File: src/rtl/coin_change_dispenser.sv
// Change/refund dispenser: drives the 1- and 2-rupee hopper solenoids, confirms coins via the chute sensor.
// Optional macro DISP_HOPPER2_EMPTY_EN adds i_hopper2_empty to force 1-rupee coins when the 2-rupee hopper is dry.
module coin_change_dispenser #(
    parameter int AMT_W          = 4,
    parameter int PULSE_CYCLES   = 4,
    parameter int TIMEOUT_CYCLES = 16
) (
`ifdef DISP_HOPPER2_EMPTY_EN
    input  logic             i_hopper2_empty,
`endif
    input  logic             clk,
    input  logic             rst,
    input  logic             i_req_valid,
    input  logic [AMT_W-1:0] i_req_amount,
    output logic             o_req_ready,
    output logic             o_eject_1,
    output logic             o_eject_2,
    input  logic             i_coin_seen,
    output logic             o_busy,
    output logic             o_done,
    output logic             o_fault,
    output logic [AMT_W-1:0] o_remaining
);

    localparam int CNT_MAX = (PULSE_CYCLES > TIMEOUT_CYCLES) ? PULSE_CYCLES : TIMEOUT_CYCLES;
    localparam int CNT_W   = $clog2(CNT_MAX + 1);

    typedef enum logic [2:0] {
        IDLE,
        PULSE,
        WAIT,
        DONE,
        FAULT
    } state_t;

    state_t           r_state;
    logic [CNT_W-1:0] r_cnt;
    logic             r_coin2;
    logic             r_eject_1;
    logic             r_eject_2;
    logic             r_busy;
    logic             r_done;
    logic             r_fault;
    logic             r_ready;
    logic [AMT_W-1:0] r_remaining;

    logic             w_h2empty;
    logic [AMT_W-1:0] w_nextRem;
    logic             w_take2Req;
    logic             w_take2Next;

`ifdef DISP_HOPPER2_EMPTY_EN
    assign w_h2empty = i_hopper2_empty;
`else
    assign w_h2empty = 1'b0;
`endif

    // A 2-rupee coin is only chosen when at least 2 is owed, so the balance never underflows.
    assign w_nextRem   = r_remaining - (r_coin2 ? AMT_W'(2) : AMT_W'(1));
    assign w_take2Req  = (i_req_amount >= AMT_W'(2)) && !w_h2empty;
    assign w_take2Next = (w_nextRem >= AMT_W'(2)) && !w_h2empty;

    always_ff @(posedge clk) begin
        if (rst) begin
            r_state     <= IDLE;
            r_cnt       <= '0;
            r_coin2     <= 1'b0;
            r_eject_1   <= 1'b0;
            r_eject_2   <= 1'b0;
            r_busy      <= 1'b0;
            r_done      <= 1'b0;
            r_fault     <= 1'b0;
            r_ready     <= 1'b1;
            r_remaining <= '0;
        end else begin
            r_done <= 1'b0;
            case (r_state)
                IDLE, FAULT: begin
                    if (i_req_valid) begin
                        r_remaining <= i_req_amount;
                        r_fault     <= 1'b0;
                        r_cnt       <= '0;
                        r_ready     <= 1'b0;
                        if (i_req_amount == '0) begin
                            r_state <= DONE;
                            r_done  <= 1'b1;
                        end else begin
                            r_state   <= PULSE;
                            r_busy    <= 1'b1;
                            r_coin2   <= w_take2Req;
                            r_eject_2 <= w_take2Req;
                            r_eject_1 <= !w_take2Req;
                        end
                    end
                end
                PULSE: begin
                    if (r_cnt == CNT_W'(PULSE_CYCLES - 1)) begin
                        r_state   <= WAIT;
                        r_cnt     <= '0;
                        r_eject_1 <= 1'b0;
                        r_eject_2 <= 1'b0;
                    end else begin
                        r_cnt <= r_cnt + 1'b1;
                    end
                end
                WAIT: begin
                    if (i_coin_seen) begin
                        r_remaining <= w_nextRem;
                        r_cnt       <= '0;
                        if (w_nextRem == '0) begin
                            r_state <= DONE;
                            r_done  <= 1'b1;
                            r_busy  <= 1'b0;
                        end else begin
                            r_state   <= PULSE;
                            r_coin2   <= w_take2Next;
                            r_eject_2 <= w_take2Next;
                            r_eject_1 <= !w_take2Next;
                        end
                    end else if (r_cnt == CNT_W'(TIMEOUT_CYCLES - 1)) begin
                        r_state <= FAULT;
                        r_fault <= 1'b1;
                        r_busy  <= 1'b0;
                        r_ready <= 1'b1;
                    end else begin
                        r_cnt <= r_cnt + 1'b1;
                    end
                end
                DONE: begin
                    r_state <= IDLE;
                    r_ready <= 1'b1;
                end
                default: begin
                    r_state <= IDLE;
                    r_ready <= 1'b1;
                    r_busy  <= 1'b0;
                end
            endcase
        end
    end

    assign o_req_ready = r_ready;
    assign o_eject_1   = r_eject_1;
    assign o_eject_2   = r_eject_2;
    assign o_busy      = r_busy;
    assign o_done      = r_done;
    assign o_fault     = r_fault;
    assign o_remaining = r_remaining;

endmodule

File: config.mk
export PLATFORM = asap7
export DESIGN_NAME = coin_change_dispenser
export DESIGN_NICKNAME = d
export VERILOG_FILES = /design/src/rtl/coin_change_dispenser.sv
export SDC_FILE = /design/constraint.sdc
export NUM_CORES = 1
export LEC_CHECK = 0
export BUFFER_PORTS_ARGS = -buffer_cell BUFx3_ASAP7_75t_R
export CORE_MARGIN = 1
export CORE_UTILIZATION = 57
export CORNER = BC
export CTS_CLUSTER_DIAMETER = 8
export DETAILED_ROUTE_END_ITERATION = 12
export HOLD_SLACK_MARGIN = 6.0
export PLACE_DENSITY = 0.8
export SYNTH_ARGS = -nofsm -noshare
export SYNTH_HDL_FRONTEND = slang
export SYNTH_SLANG_ARGS = --single-unit
File: constraint.sdc
# times in ps, capacitances in fF
create_clock -name clk -period 220 [get_ports clk]
set_input_delay 44 -clock clk [delete_from_list [all_inputs] [get_ports clk]]
set_output_delay 44 -clock clk [all_outputs]
set_load 1 [all_outputs]
==> out/metrics.json, run 1 <==
{
  "required": {"value": 247, "unit": "ps"},
  "netlist_area": {"value": 18.5, "unit": "sq um"},
  "synthDominantCellAreaShare": {"value": 30.0, "unit": "%"},
  "ys_types": {"value": 32},
  "cts-buffers-inserted": {"value": 3},
  "floorplan.die_area": {"value": 59.2, "unit": "sq um"},
  "end_kind": {"value": "flop"},
  "top_cell_type_by_total_area_after_synthesis": {"value": "DFFHQNx1_ASAP7_75t_R"},
  "fp-row-count": {"value": 20},
  "drive_above_1_share": {"value": 36.8, "unit": "%"},
  "synthesis.nets": {"value": 172},
  "setup_viol_count_final": {"value": 0},
  "dp.final_hpwl": {"value": 281, "unit": "um"},
  "postSynthRegisterBits": {"value": 19},
  "finalCriticalPeriod": {"value": 204, "unit": "ps"},
  "finalClockSkew": {"value": 3.13, "unit": "ps"},
  "finalCritPeriodShare": {"value": 92.8, "unit": "%"},
  "finalNetCount": {"value": 191},
  "worstPathCellList": {"value": "BUFx3 -> AND3x1 -> AO21x1 -> AND4x1 -> AND3x1 -> OA21x2"},
  "utilization": {"value": 70.1, "unit": "%"},
  "grt_util_all_layers": {"value": 7.51, "unit": "%"},
  "max-vdd-ir-drop": {"value": 0.0125, "unit": "V"},
  "insertedDiodeCount": {"value": 0},
  "worst_skew_pair.late_latency": {"value": 35, "unit": "ps"},
  "pwr-share-seq": {"value": 34.7, "unit": "%"},
  "via_per_inst": {"value": 6.55},
  "setup_repair_after_global_routing_missed_its_margin": {"value": "false"},
  "dpl.cell_count": {"value": 218},
  "power.net_switching": {"value": 204, "unit": "uW"},
  "critical_path_at": {"value": 231, "unit": "ps"},
  "average_instance_area_after_synthesis": {"value": 0.113, "unit": "sq um"},
  "finalWirelength": {"value": 358, "unit": "um"},
  "slew_viol_final": {"value": 0},
  "p_sw_share": {"value": 36.5, "unit": "%"},
  "starting_density_of_the_core": {"value": 61.0, "unit": "%"},
  "worst_slew_margin_rel": {"value": 76.8, "unit": "%"},
  "io_pins": {"value": 18},
  "ctsRootBufferMaster": {"value": "BUFx2_ASAP7_75t_R"},
  "timing.critical_path.max_delay_family": {"value": "simple AND/OR/NAND/NOR gates"},
  "die_w": {"value": 7.70, "unit": "um"},
  "postSynthCellCount": {"value": 164},
  "first_global_vias": {"value": 1341},
  "crit_slowest_cell": {"value": "DFFHQNx1_ASAP7_75t_R"},
  "cts_tree": {"value": "built"},
  "power.clock.fraction": {"value": 16.4, "unit": "%"},
  "holdCritPathClass": {"value": "in -> reg"},
  "area_growth_syn_to_layout": {"value": 15.0, "unit": "%"},
  "ant_nets": {"value": 0},
  "status": {"value": "completed"},
  "tightest_slew": {"value": 74.3, "unit": "ps"},
  "detailedRoute.firstPassIterationCount": {"value": 2},
  "max_freq": {"value": 4900, "unit": "MHz"},
  "globalplace.congestion": {"value": 0.491},
  "tritoncts_num_sinks": {"value": 19},
  "maxCapViolCount": {"value": 0},
  "n_fill_cell": {"value": 187},
  "intPower": {"value": 353, "unit": "uW"},
  "ys_warn_count": {"value": 1},
  "synth_area_leaders": {"value": "DFFHQNx1_ASAP7_75t_R, OA21x2_ASAP7_75t_R, AND3x1_ASAP7_75t_R"},
  "grt_start_max_net_pins": {"value": 15},
  "holdBufCountCts": {"value": 0},
  "cts.htree.levels": {"value": 1},
  "critical_path.max_fanout": {"value": 7},
  "setup.worst_path.start_class": {"value": "flop"},
  "fin_hold_ws": {"value": 18.5, "unit": "ps"},
  "setup-tns-final": {"value": 0, "unit": "ps"},
  "power.total": {"value": 557, "unit": "uW"},
  "wire_length_of_the_first_global_routing_pass": {"value": 582, "unit": "um"},
  "postCtsSetupBuffers": {"value": 0},
  "cts-root-to-sink-buffers": {"value": 2},
  "hold_viol": {"value": 0},
  "worstSetupPathType": {"value": "reg -> reg"},
  "critical-path-top-cell-by-count": {"value": "AND3x1_ASAP7_75t_R"},
  "power_density": {"value": 26200, "unit": "mW/mm^2"},
  "grt-ovfl-total": {"value": 0},
  "placeableCoreArea": {"value": 30.3, "unit": "sq um"},
  "worst_path_largest_cell_delay": {"value": 56, "unit": "ps"},
  "postCtsResizedCells": {"value": 0},
  "drtIter0Drc": {"value": 26},
  "io_buffers": {"value": 17},
  "post_layout_nonfiller_instances": {"value": 222},
  "p_leak": {"value": 14.2, "unit": "nW"},
  "post_drt_wl_per_cell": {"value": 1.61, "unit": "um"},
  "cp_num_buf_inv": {"value": 1},
  "chipHeight": {"value": 7.70, "unit": "um"},
  "combPwrFrac": {"value": 48.9, "unit": "%"},
  "clk_pin_slew": {"value": 26, "unit": "ps"},
  "via_count": {"value": 1454},
  "synth-seq-area-share": {"value": 30.0, "unit": "%"},
  "remaining_drcs": {"value": 0}
}
power groups by stage:
| stage | Clock (mW) | Combinational [mW] | Sequential (mW) |
|---|---|---|---|
| floorplan | 0 | 0.235 | 0.192 |
| global placement | 0 | 0.268 | 0.198 |
| detailed placement | 0 | 0.270 | 0.199 |
| CTS | 0.0935 | 0.271 | 0.193 |
| global route | 0.0973 | 0.281 | 0.195 |
| finish | 0.0916 | 0.272 | 0.193 |
stage by stage:
| stage | setup WS, ps | instance area (sq um) |
|---|---|---|
| 2_1_floorplan | 37.0 | 18.5 |
| 3_3_place_gp | 18.7 | 20.8 |
| 3_5_place_dp | 16.6 | 20.8 |
| 4_1_cts | 18.2 | 21.3 |
| 5_1_grt | 10.8 | 21.3 |
| 6_report | 15.9 | 21.3 |
synthesized netlist by cell type, drive strengths merged:
cell type,n
OA21,15
INV,27
AND4,5
AO32,4
NAND2,13
AO222,1
AND3,15
AO221,1
OAI21,3
OR2,4
AOI221,1
OA211,1
AOI21,4
AND2,14
BUF,6
AO21,14
OR4,4
AO22,1
NOR2,4
DFFHQN,19
OR5,2
OR3,6
worst paths after layout:
kind                          to  startpoint  slack [ps]  cells past startpoint
setup / recovery       o_eject_1  r_state[0]          16                      6
hold / removal    o_remaining[2]         rst          18                      2
setup reg to reg       o_eject_1  r_state[0]          16                      6
hold reg to reg        o_eject_2   o_eject_2          44                      2
cells in the final DEF, fill, tap and decap left out, drive strengths merged:
| master | netlist | final |
|---|---|---|
| INV | 27 | 27 |
| BUF | 6 | 24 |
| DFFHQN | 19 | 19 |
| AND3 | 15 | 15 |
| OA21 | 15 | 15 |
| AO21 | 14 | 14 |
| AND2 | 14 | 14 |
| NAND2 | 13 | 13 |
| OR3 | 6 | 6 |
| AND4 | 5 | 5 |
| OR4 | 4 | 4 |
| AOI21 | 4 | 4 |
| AO32 | 4 | 4 |
| OR2 | 4 | 4 |
| NOR2 | 4 | 4 |
| OAI21 | 3 | 3 |
| OR5 | 2 | 2 |
| AO22 | 1 | 1 |
| AO222 | 1 | 1 |
| OA211 | 1 | 1 |
| AO221 | 1 | 1 |
| AOI221 | 1 | 1 |
logic make-up after synthesis:
family | share of synthesized area [%]
AO/OA/AOI/OAI | 26.0
buffers and inverters | 10.0
flip-flops | 30.0
AND/OR/NAND/NOR | 34.0
flip-flops by register name (all words and copies together) (netlist names):
register / count
r_cnt: 5
o_remaining: 4
r_state: 3
o_busy: 1
o_done: 1
o_eject_1: 1
o_eject_2: 1
o_fault: 1
o_req_ready: 1
r_coin2: 1
per-layer routing:
layer / routed length (um) / global-route usage [%] / vias up
M6: 0 / 0 / 0
M4: 22 / 1.55 / 14
M2: 144 / 17.0 / 760
M1: - / - / 601
M7: 0 / 0 / -
M3: 176 / 15.0 / 79
M5: 14 / 2.81 / 0
layout make-up:
| class | instances | area [sq um] | share of cell area, % |
|---|---|---|---|
| clock buffer | 4 | 0.452 | 2.13 |
| inverter | 27 | 1.25 | 5.90 |
| multi-input combinational | 112 | 11.1 | 52.2 |
| sequential | 19 | 5.54 | 26.1 |
| tap | 40 | 1.17 | 5.49 |
| timing repair buffer | 20 | 1.75 | 8.23 |
Power figures use the tool's default switching activity.
==> inputs of run 2 (changes only) <==
==> config.mk (replaced) <==
export PLATFORM = asap7
export DESIGN_NAME = coin_change_dispenser
export DESIGN_NICKNAME = d
export VERILOG_FILES = /design/src/rtl/coin_change_dispenser.sv
export SDC_FILE = /design/constraint.sdc
export NUM_CORES = 1
export LEC_CHECK = 0
export CORE_MARGIN = 1
export CORE_UTILIZATION = 60
export CORNER = BC
export CTS_CLUSTER_DIAMETER = 8
export DETAILED_ROUTE_END_ITERATION = 12
export DONT_BUFFER_PORTS = 1
export HOLD_SLACK_MARGIN = 6.0
export PLACE_DENSITY = 0.78
export SYNTH_ARGS = -nofsm -noshare
export SYNTH_HDL_FRONTEND = slang
export SYNTH_SLANG_ARGS = --single-unit
export TNS_END_PERCENT = 50
==> run 2 against run 1 <==
Critical path depth is the same. Design area shrank 7.4%. Routed wire length shrank 2.2%. Critical path type unchanged. Highest routed layer unchanged.
==> out/metrics.json, run 2 (same netlist as run 1, synthesis figures left out) <==
{
  "grt_util_all_layers": {"value": 7.81, "unit": "%"},
  "setup.worst_path.start_class": {"value": "flop"},
  "io_buffers": {"value": 0},
  "worst_slack": {"value": 13.3, "unit": "ps"},
  "post_drt_wl_per_cell": {"value": 1.70, "unit": "um"},
  "multiInputGateArea": {"value": 11.1, "unit": "sq um"},
  "die_w": {"value": 7.55, "unit": "um"},
  "cts_tree": {"value": "built"},
  "largest_register_ffs": {"value": 5},
  "slew_viol_final": {"value": 0},
  "critical_path_at": {"value": 234, "unit": "ps"},
  "chipHeight": {"value": 7.55, "unit": "um"},
  "worst_skew_pair.late_latency": {"value": 34, "unit": "ps"},
  "ant_nets": {"value": 0},
  "cts-buffers-inserted": {"value": 3},
  "max-vdd-ir-drop": {"value": 0.0110, "unit": "V"},
  "finalCritPeriodShare": {"value": 94.0, "unit": "%"},
  "detailedRoute.firstPassIterationCount": {"value": 2},
  "worstSetupPathType": {"value": "reg -> reg"},
  "finalClockSkew": {"value": 2.27, "unit": "ps"},
  "starting_density_of_the_core": {"value": 62.2, "unit": "%"},
  "postCtsResizedCells": {"value": 0},
  "p_leak": {"value": 12.7, "unit": "nW"},
  "holdCritPathClass": {"value": "in -> reg"},
  "placeableCoreArea": {"value": 29.7, "unit": "sq um"},
  "grt-ovfl-total": {"value": 0},
  "globalplace.congestion": {"value": 0.508},
  "area_growth_syn_to_layout": {"value": 6.47, "unit": "%"},
  "drive_above_1_share": {"value": 30.7, "unit": "%"},
  "setup-tns-final": {"value": 0, "unit": "ps"},
  "remaining_drcs": {"value": 0},
  "worstSetupStartpoint": {"value": "r_state[0]"},
  "setup_repair_after_global_routing_missed_its_margin": {"value": "false"},
  "finalWirelength": {"value": 350, "unit": "um"},
  "post-place-ws": {"value": 13.5, "unit": "ps"},
  "setup_viol_count_final": {"value": 0},
  "insertedDiodeCount": {"value": 0},
  "postCtsSetupBuffers": {"value": 0},
  "worst_slew_margin_rel": {"value": 76.7, "unit": "%"},
  "end_kind": {"value": "flop"},
  "via_per_inst": {"value": 7.13},
  "wire_length_of_the_first_global_routing_pass": {"value": 595, "unit": "um"},
  "critical_path.max_fanout": {"value": 11},
  "io_pins": {"value": 18},
  "first_global_vias": {"value": 1311},
  "tritoncts_num_sinks": {"value": 19},
  "fp-row-count": {"value": 20},
  "finalCriticalPeriod": {"value": 207, "unit": "ps"},
  "min-delay-start": {"value": "rst"},
  "hold_viol": {"value": 0},
  "route.layer.m2.wl": {"value": 125, "unit": "um"},
  "cts.htree.levels": {"value": 1},
  "drtIter0Drc": {"value": 68},
  "floorplan.die_area": {"value": 57.0, "unit": "sq um"},
  "largest_register": {"value": "r_cnt"},
  "tightest_slew": {"value": 74.7, "unit": "ps"},
  "finalNetCount": {"value": 175},
  "seqCellArea": {"value": 5.54, "unit": "sq um"},
  "n_fill_cell": {"value": 158},
  "layout_commonest_cell": {"value": "INVx1_ASAP7_75t_R"},
  "dp.final_hpwl": {"value": 270, "unit": "um"},
  "wl_m3": {"value": 173, "unit": "um"},
  "required": {"value": 247, "unit": "ps"},
  "utilization": {"value": 66.2, "unit": "%"},
  "detailroute.wirelength.m4": {"value": 41, "unit": "um"},
  "clk_pin_slew": {"value": 24, "unit": "ps"},
  "max_freq": {"value": 4840, "unit": "MHz"},
  "grt_start_max_net_pins": {"value": 15},
  "final_cell_mix": {"value": "INVx1_ASAP7_75t_R, DFFHQNx1_ASAP7_75t_R, AND3x1_ASAP7_75t_R, OA21x2_ASAP7_75t_R, AO21x1_ASAP7_75t_R"},
  "power_density": {"value": 25800, "unit": "mW/mm^2"},
  "ctsRootBufferMaster": {"value": "BUFx2_ASAP7_75t_R"},
  "maxCapViolCount": {"value": 0},
  "cts-root-to-sink-buffers": {"value": 2},
  "crit-reg2reg-launch": {"value": "r_state[0]"},
  "status": {"value": "completed"},
  "via_count": {"value": 1469}
}
-- run 2: where the power goes --
| part | internal (mW) | leakage, nW | switching [mW] |
|---|---|---|---|
| sequential | 0.167 | 3.07 | 0.0277 |
| combinational | 0.120 | 9.50 | 0.127 |
| clock | 0.0244 | 0.174 | 0.0409 |
| total | 0.311 | 12.7 | 0.196 |
-- run 2: layout make-up --
cell class / instances / area share (%)
multi-input combinational: 112 / 56.4
sequential: 19 / 28.1
inverter: 27 / 6.37
tap: 40 / 5.93
timing repair buffer: 4 / 1.70
clock buffer: 4 / 1.48
-- run 2: worst max-delay path, cell delays in order (launching register included) --
cell	delay, ps
DFFHQNx1_ASAP7_75t_R	63
INVx1_ASAP7_75t_R	24
AND3x1_ASAP7_75t_R	24
NAND2x1_ASAP7_75t_R	22
AND4x1_ASAP7_75t_R	32
AND3x1_ASAP7_75t_R	19
OA21x2_ASAP7_75t_R	15
-- run 2: metrics by stage --
stage	instance area, sq um	hold slack, ps	instances	power (mW)
finish	19.7	10.9	206	0.507
global route	19.7	9.02	206	0.525
CTS	19.7	10.3	206	0.508
detailed placement	19.3	39.7	201	0.444
global placement	19.3	39.6	201	0.441
floorplan	18.5	39.8	164	0.428
-- run 2: routing by layer --
metal,share of wire [%],global-route usage [%]
M5,2.6,2.20
M4,12,2.37
M2,36,17.8
M3,49,15.6
M6,0,0
M7,0,0
-- run 2: timing repair --
action,in CTS,in global routing
hold buffers,1,0
endpoints found under the setup margin,0,0
hold endpoints to repair,3,0
-- run 2: final timing paths --
kind	to	slack, ps	cells past startpoint
max	o_eject_1	13	6
min	o_req_ready	11	1
min reg2reg	r_cnt[3]	43	1
max reg2reg	o_eject_1	13	6
==> inputs of run 3 (changes only) <==
==> constraint.sdc (replaced) <==
# times in ps, capacitances in fF
create_clock -name clk -period 220 [get_ports clk]
set_input_delay 11 -clock clk [delete_from_list [all_inputs] [get_ports clk]]
set_output_delay 11 -clock clk [all_outputs]
set_load 1 [all_outputs]
==> run 3 against run 2 <==
Register-to-register slack worse by 2 ps. Largest cell class unchanged. Core utilization is 3.2 points higher. Setup slack worse by 1.8 ps. Sequential power hardly changed. Sequential share of layout area is 1.3 points lower. Global-route usage is 0.33 points higher. Critical path depth stayed put.
==> out/metrics.json, run 3 (same netlist as run 1, synthesis figures left out) <==
{
  "status": {"value": "completed"},
  "final_area": {"value": 20.6, "unit": "sq um"},
  "post_drt_wl_per_cell": {"value": 1.65, "unit": "um"},
  "postCtsSetupBuffers": {"value": 0},
  "area_growth_syn_to_layout": {"value": 11.6, "unit": "%"},
  "detailedRoute.firstPassIterationCount": {"value": 2},
  "route.layer.m2.wl": {"value": 134, "unit": "um"},
  "crit-reg2reg-launch": {"value": "r_state[0]"},
  "worstSetupPathType": {"value": "reg -> reg"},
  "die_w": {"value": 7.55, "unit": "um"},
  "io_pins": {"value": 18},
  "final_cell_mix": {"value": "INVx1_ASAP7_75t_R, DFFHQNx1_ASAP7_75t_R, BUFx2_ASAP7_75t_R"},
  "globalplace.congestion": {"value": 0.508},
  "io_buffers": {"value": 0},
  "finalCriticalPeriod": {"value": 209, "unit": "ps"},
  "power_density": {"value": 25100, "unit": "mW/mm^2"},
  "required": {"value": 247, "unit": "ps"},
  "largest_register_ffs": {"value": 5},
  "max-vdd-ir-drop": {"value": 0.0119, "unit": "V"},
  "worst_path_largest_cell_delay": {"value": 63, "unit": "ps"},
  "cts_tree": {"value": "built"},
  "drtIter0Drc": {"value": 73},
  "dp.final_hpwl": {"value": 270, "unit": "um"},
  "drive_above_1_share": {"value": 35.8, "unit": "%"},
  "tritoncts_num_sinks": {"value": 19},
  "worst_skew_pair.late_latency": {"value": 34, "unit": "ps"},
  "setup-tns-final": {"value": 0, "unit": "ps"},
  "worst_slew_margin_rel": {"value": 77.8, "unit": "%"},
  "slew_viol_final": {"value": 0},
  "clk_pin_slew": {"value": 24, "unit": "ps"},
  "timing.reg2reg.worst_path_depth": {"value": 6},
  "p_leak": {"value": 13.3, "unit": "nW"},
  "fp-row-count": {"value": 20},
  "wire_length_of_the_first_global_routing_pass": {"value": 620, "unit": "um"},
  "hold_viol": {"value": 0},
  "wl_m3": {"value": 183, "unit": "um"},
  "setup_viol_count_final": {"value": 0},
  "grt_start_max_net_pins": {"value": 15},
  "critical_path_at": {"value": 236, "unit": "ps"},
  "grt_util_all_layers": {"value": 8.13, "unit": "%"},
  "via_per_inst": {"value": 7.00},
  "starting_density_of_the_core": {"value": 62.2, "unit": "%"},
  "via_count": {"value": 1534},
  "chipHeight": {"value": 7.55, "unit": "um"},
  "n_fill_cell": {"value": 153},
  "critical_path.reg2reg.endpoint": {"value": "o_eject_1"},
  "min-delay-start": {"value": "i_req_amount[0]"},
  "cts.htree.levels": {"value": 1},
  "critical_path.max_fanout": {"value": 11},
  "worst_hold_path.num_cells": {"value": 4},
  "post-place-ws": {"value": 13.5, "unit": "ps"},
  "remaining_drcs": {"value": 0},
  "setup.worst_path.start_class": {"value": "flop"},
  "postCtsResizedCells": {"value": 0},
  "cp_num_buf_inv": {"value": 1},
  "insertedDiodeCount": {"value": 0},
  "max_freq": {"value": 4800, "unit": "MHz"},
  "placed_cell_area": {"value": 19.3, "unit": "sq um"},
  "tightest_slew": {"value": 71.2, "unit": "ps"},
  "timing.critical_path.max_delay_family": {"value": "simple AND/OR/NAND/NOR gates"},
  "first_global_vias": {"value": 1374},
  "finalCritPeriodShare": {"value": 94.8, "unit": "%"},
  "setup.reg_to_reg.worst_slack": {"value": 11, "unit": "ps"},
  "largest_register": {"value": "r_cnt"},
  "holdCritPathClass": {"value": "in -> reg"},
  "power.total": {"value": 517, "unit": "uW"},
  "critical-path-top-cell-by-count": {"value": "AND3x1_ASAP7_75t_R"},
  "floorplan.die_area": {"value": 57.0, "unit": "sq um"},
  "ctsRootBufferMaster": {"value": "BUFx2_ASAP7_75t_R"},
  "layout_commonest_cell": {"value": "INVx1_ASAP7_75t_R"},
  "worstPathCellList": {"value": "INVx1 -> AND3x1 -> NAND2x1 -> AND4x1 -> AND3x1 -> OA21x2"},
  "ant_nets": {"value": 0},
  "finalNetCount": {"value": 188},
  "crit_slowest_cell": {"value": "DFFHQNx1_ASAP7_75t_R"},
  "finalWirelength": {"value": 362, "unit": "um"},
  "whs_endpoint": {"value": "o_done"},
  "worst_slack": {"value": 11.5, "unit": "ps"},
  "grt-ovfl-total": {"value": 0},
  "cts-buffers-inserted": {"value": 3},
  "setup_repair_after_global_routing_missed_its_margin": {"value": "false"},
  "cts-root-to-sink-buffers": {"value": 2},
  "end_kind": {"value": "flop"},
  "finalClockSkew": {"value": 2.15, "unit": "ps"},
  "detailroute.wirelength.m4": {"value": 37, "unit": "um"},
  "maxCapViolCount": {"value": 0},
  "placeableCoreArea": {"value": 29.7, "unit": "sq um"}
}
[run 3: report_power, final]
part           internal, mW  switching (mW)
Combinational         0.126           0.131
Clock                0.0244          0.0411
Sequential            0.167          0.0278
[run 3: area by class of cell]
type | count | area [sq um] | share of cell area [%]
Multi-Input combinational cell | 112 | 11.1 | 53.8
Inverter | 27 | 1.25 | 6.08
Tap cell | 40 | 1.17 | 5.65
Sequential cell | 19 | 5.54 | 26.9
Clock buffer | 4 | 0.292 | 1.41
Timing Repair Buffer | 17 | 1.28 | 6.22
[run 3: repair_timing]
| action | 4_1_cts | 5_1_grt |
|---|---|---|
| endpoints found under the setup margin | 0 | 0 |
| endpoints found under the hold margin | 12 | 0 |
| hold buffers | 14 | 0 |
[run 3: layer usage]
layer | track usage [%] | share of wire, %
M5 | 2.06 | 1.9
M2 | 18.8 | 37
M3 | 16.4 | 51
M6 | 0 | 0
M7 | 0 | 0
M4 | 2.16 | 10
[run 3: how the worst max path moves through the flow]
stage / from / endpoint / slack (ps) / cells after the start
3_3_place_gp: r_state[0] / o_eject_1 / 19 / 6
2_1_floorplan: r_cnt[4] / o_eject_1 / 37 / 6
3_5_place_dp: r_state[0] / o_eject_1 / 13 / 6
6_report: r_state[0] / o_eject_1 / 11 / 6
5_1_grt: r_state[0] / o_eject_1 / 7 / 6
4_1_cts: r_state[0] / o_eject_1 / 15 / 6
[run 3: metrics by stage]
stage	hold WS, ps	cells	util [%]
2_1_floorplan	21.4	164	-
3_3_place_gp	6.62	201	65.0
3_5_place_dp	6.67	201	65.0
4_1_cts	6.18	219	69.4
5_1_grt	6.81	219	69.4
6_report	7.11	219	69.4
[run 3: worst reg2reg max path: cells and delay by family (launching register included)]
family                 cells  stage delay [ps]
flip-flops                 1               63
AND/OR/NAND/NOR            4              100
AO/OA/AOI/OAI              1               15
buffers and inverters      1               24
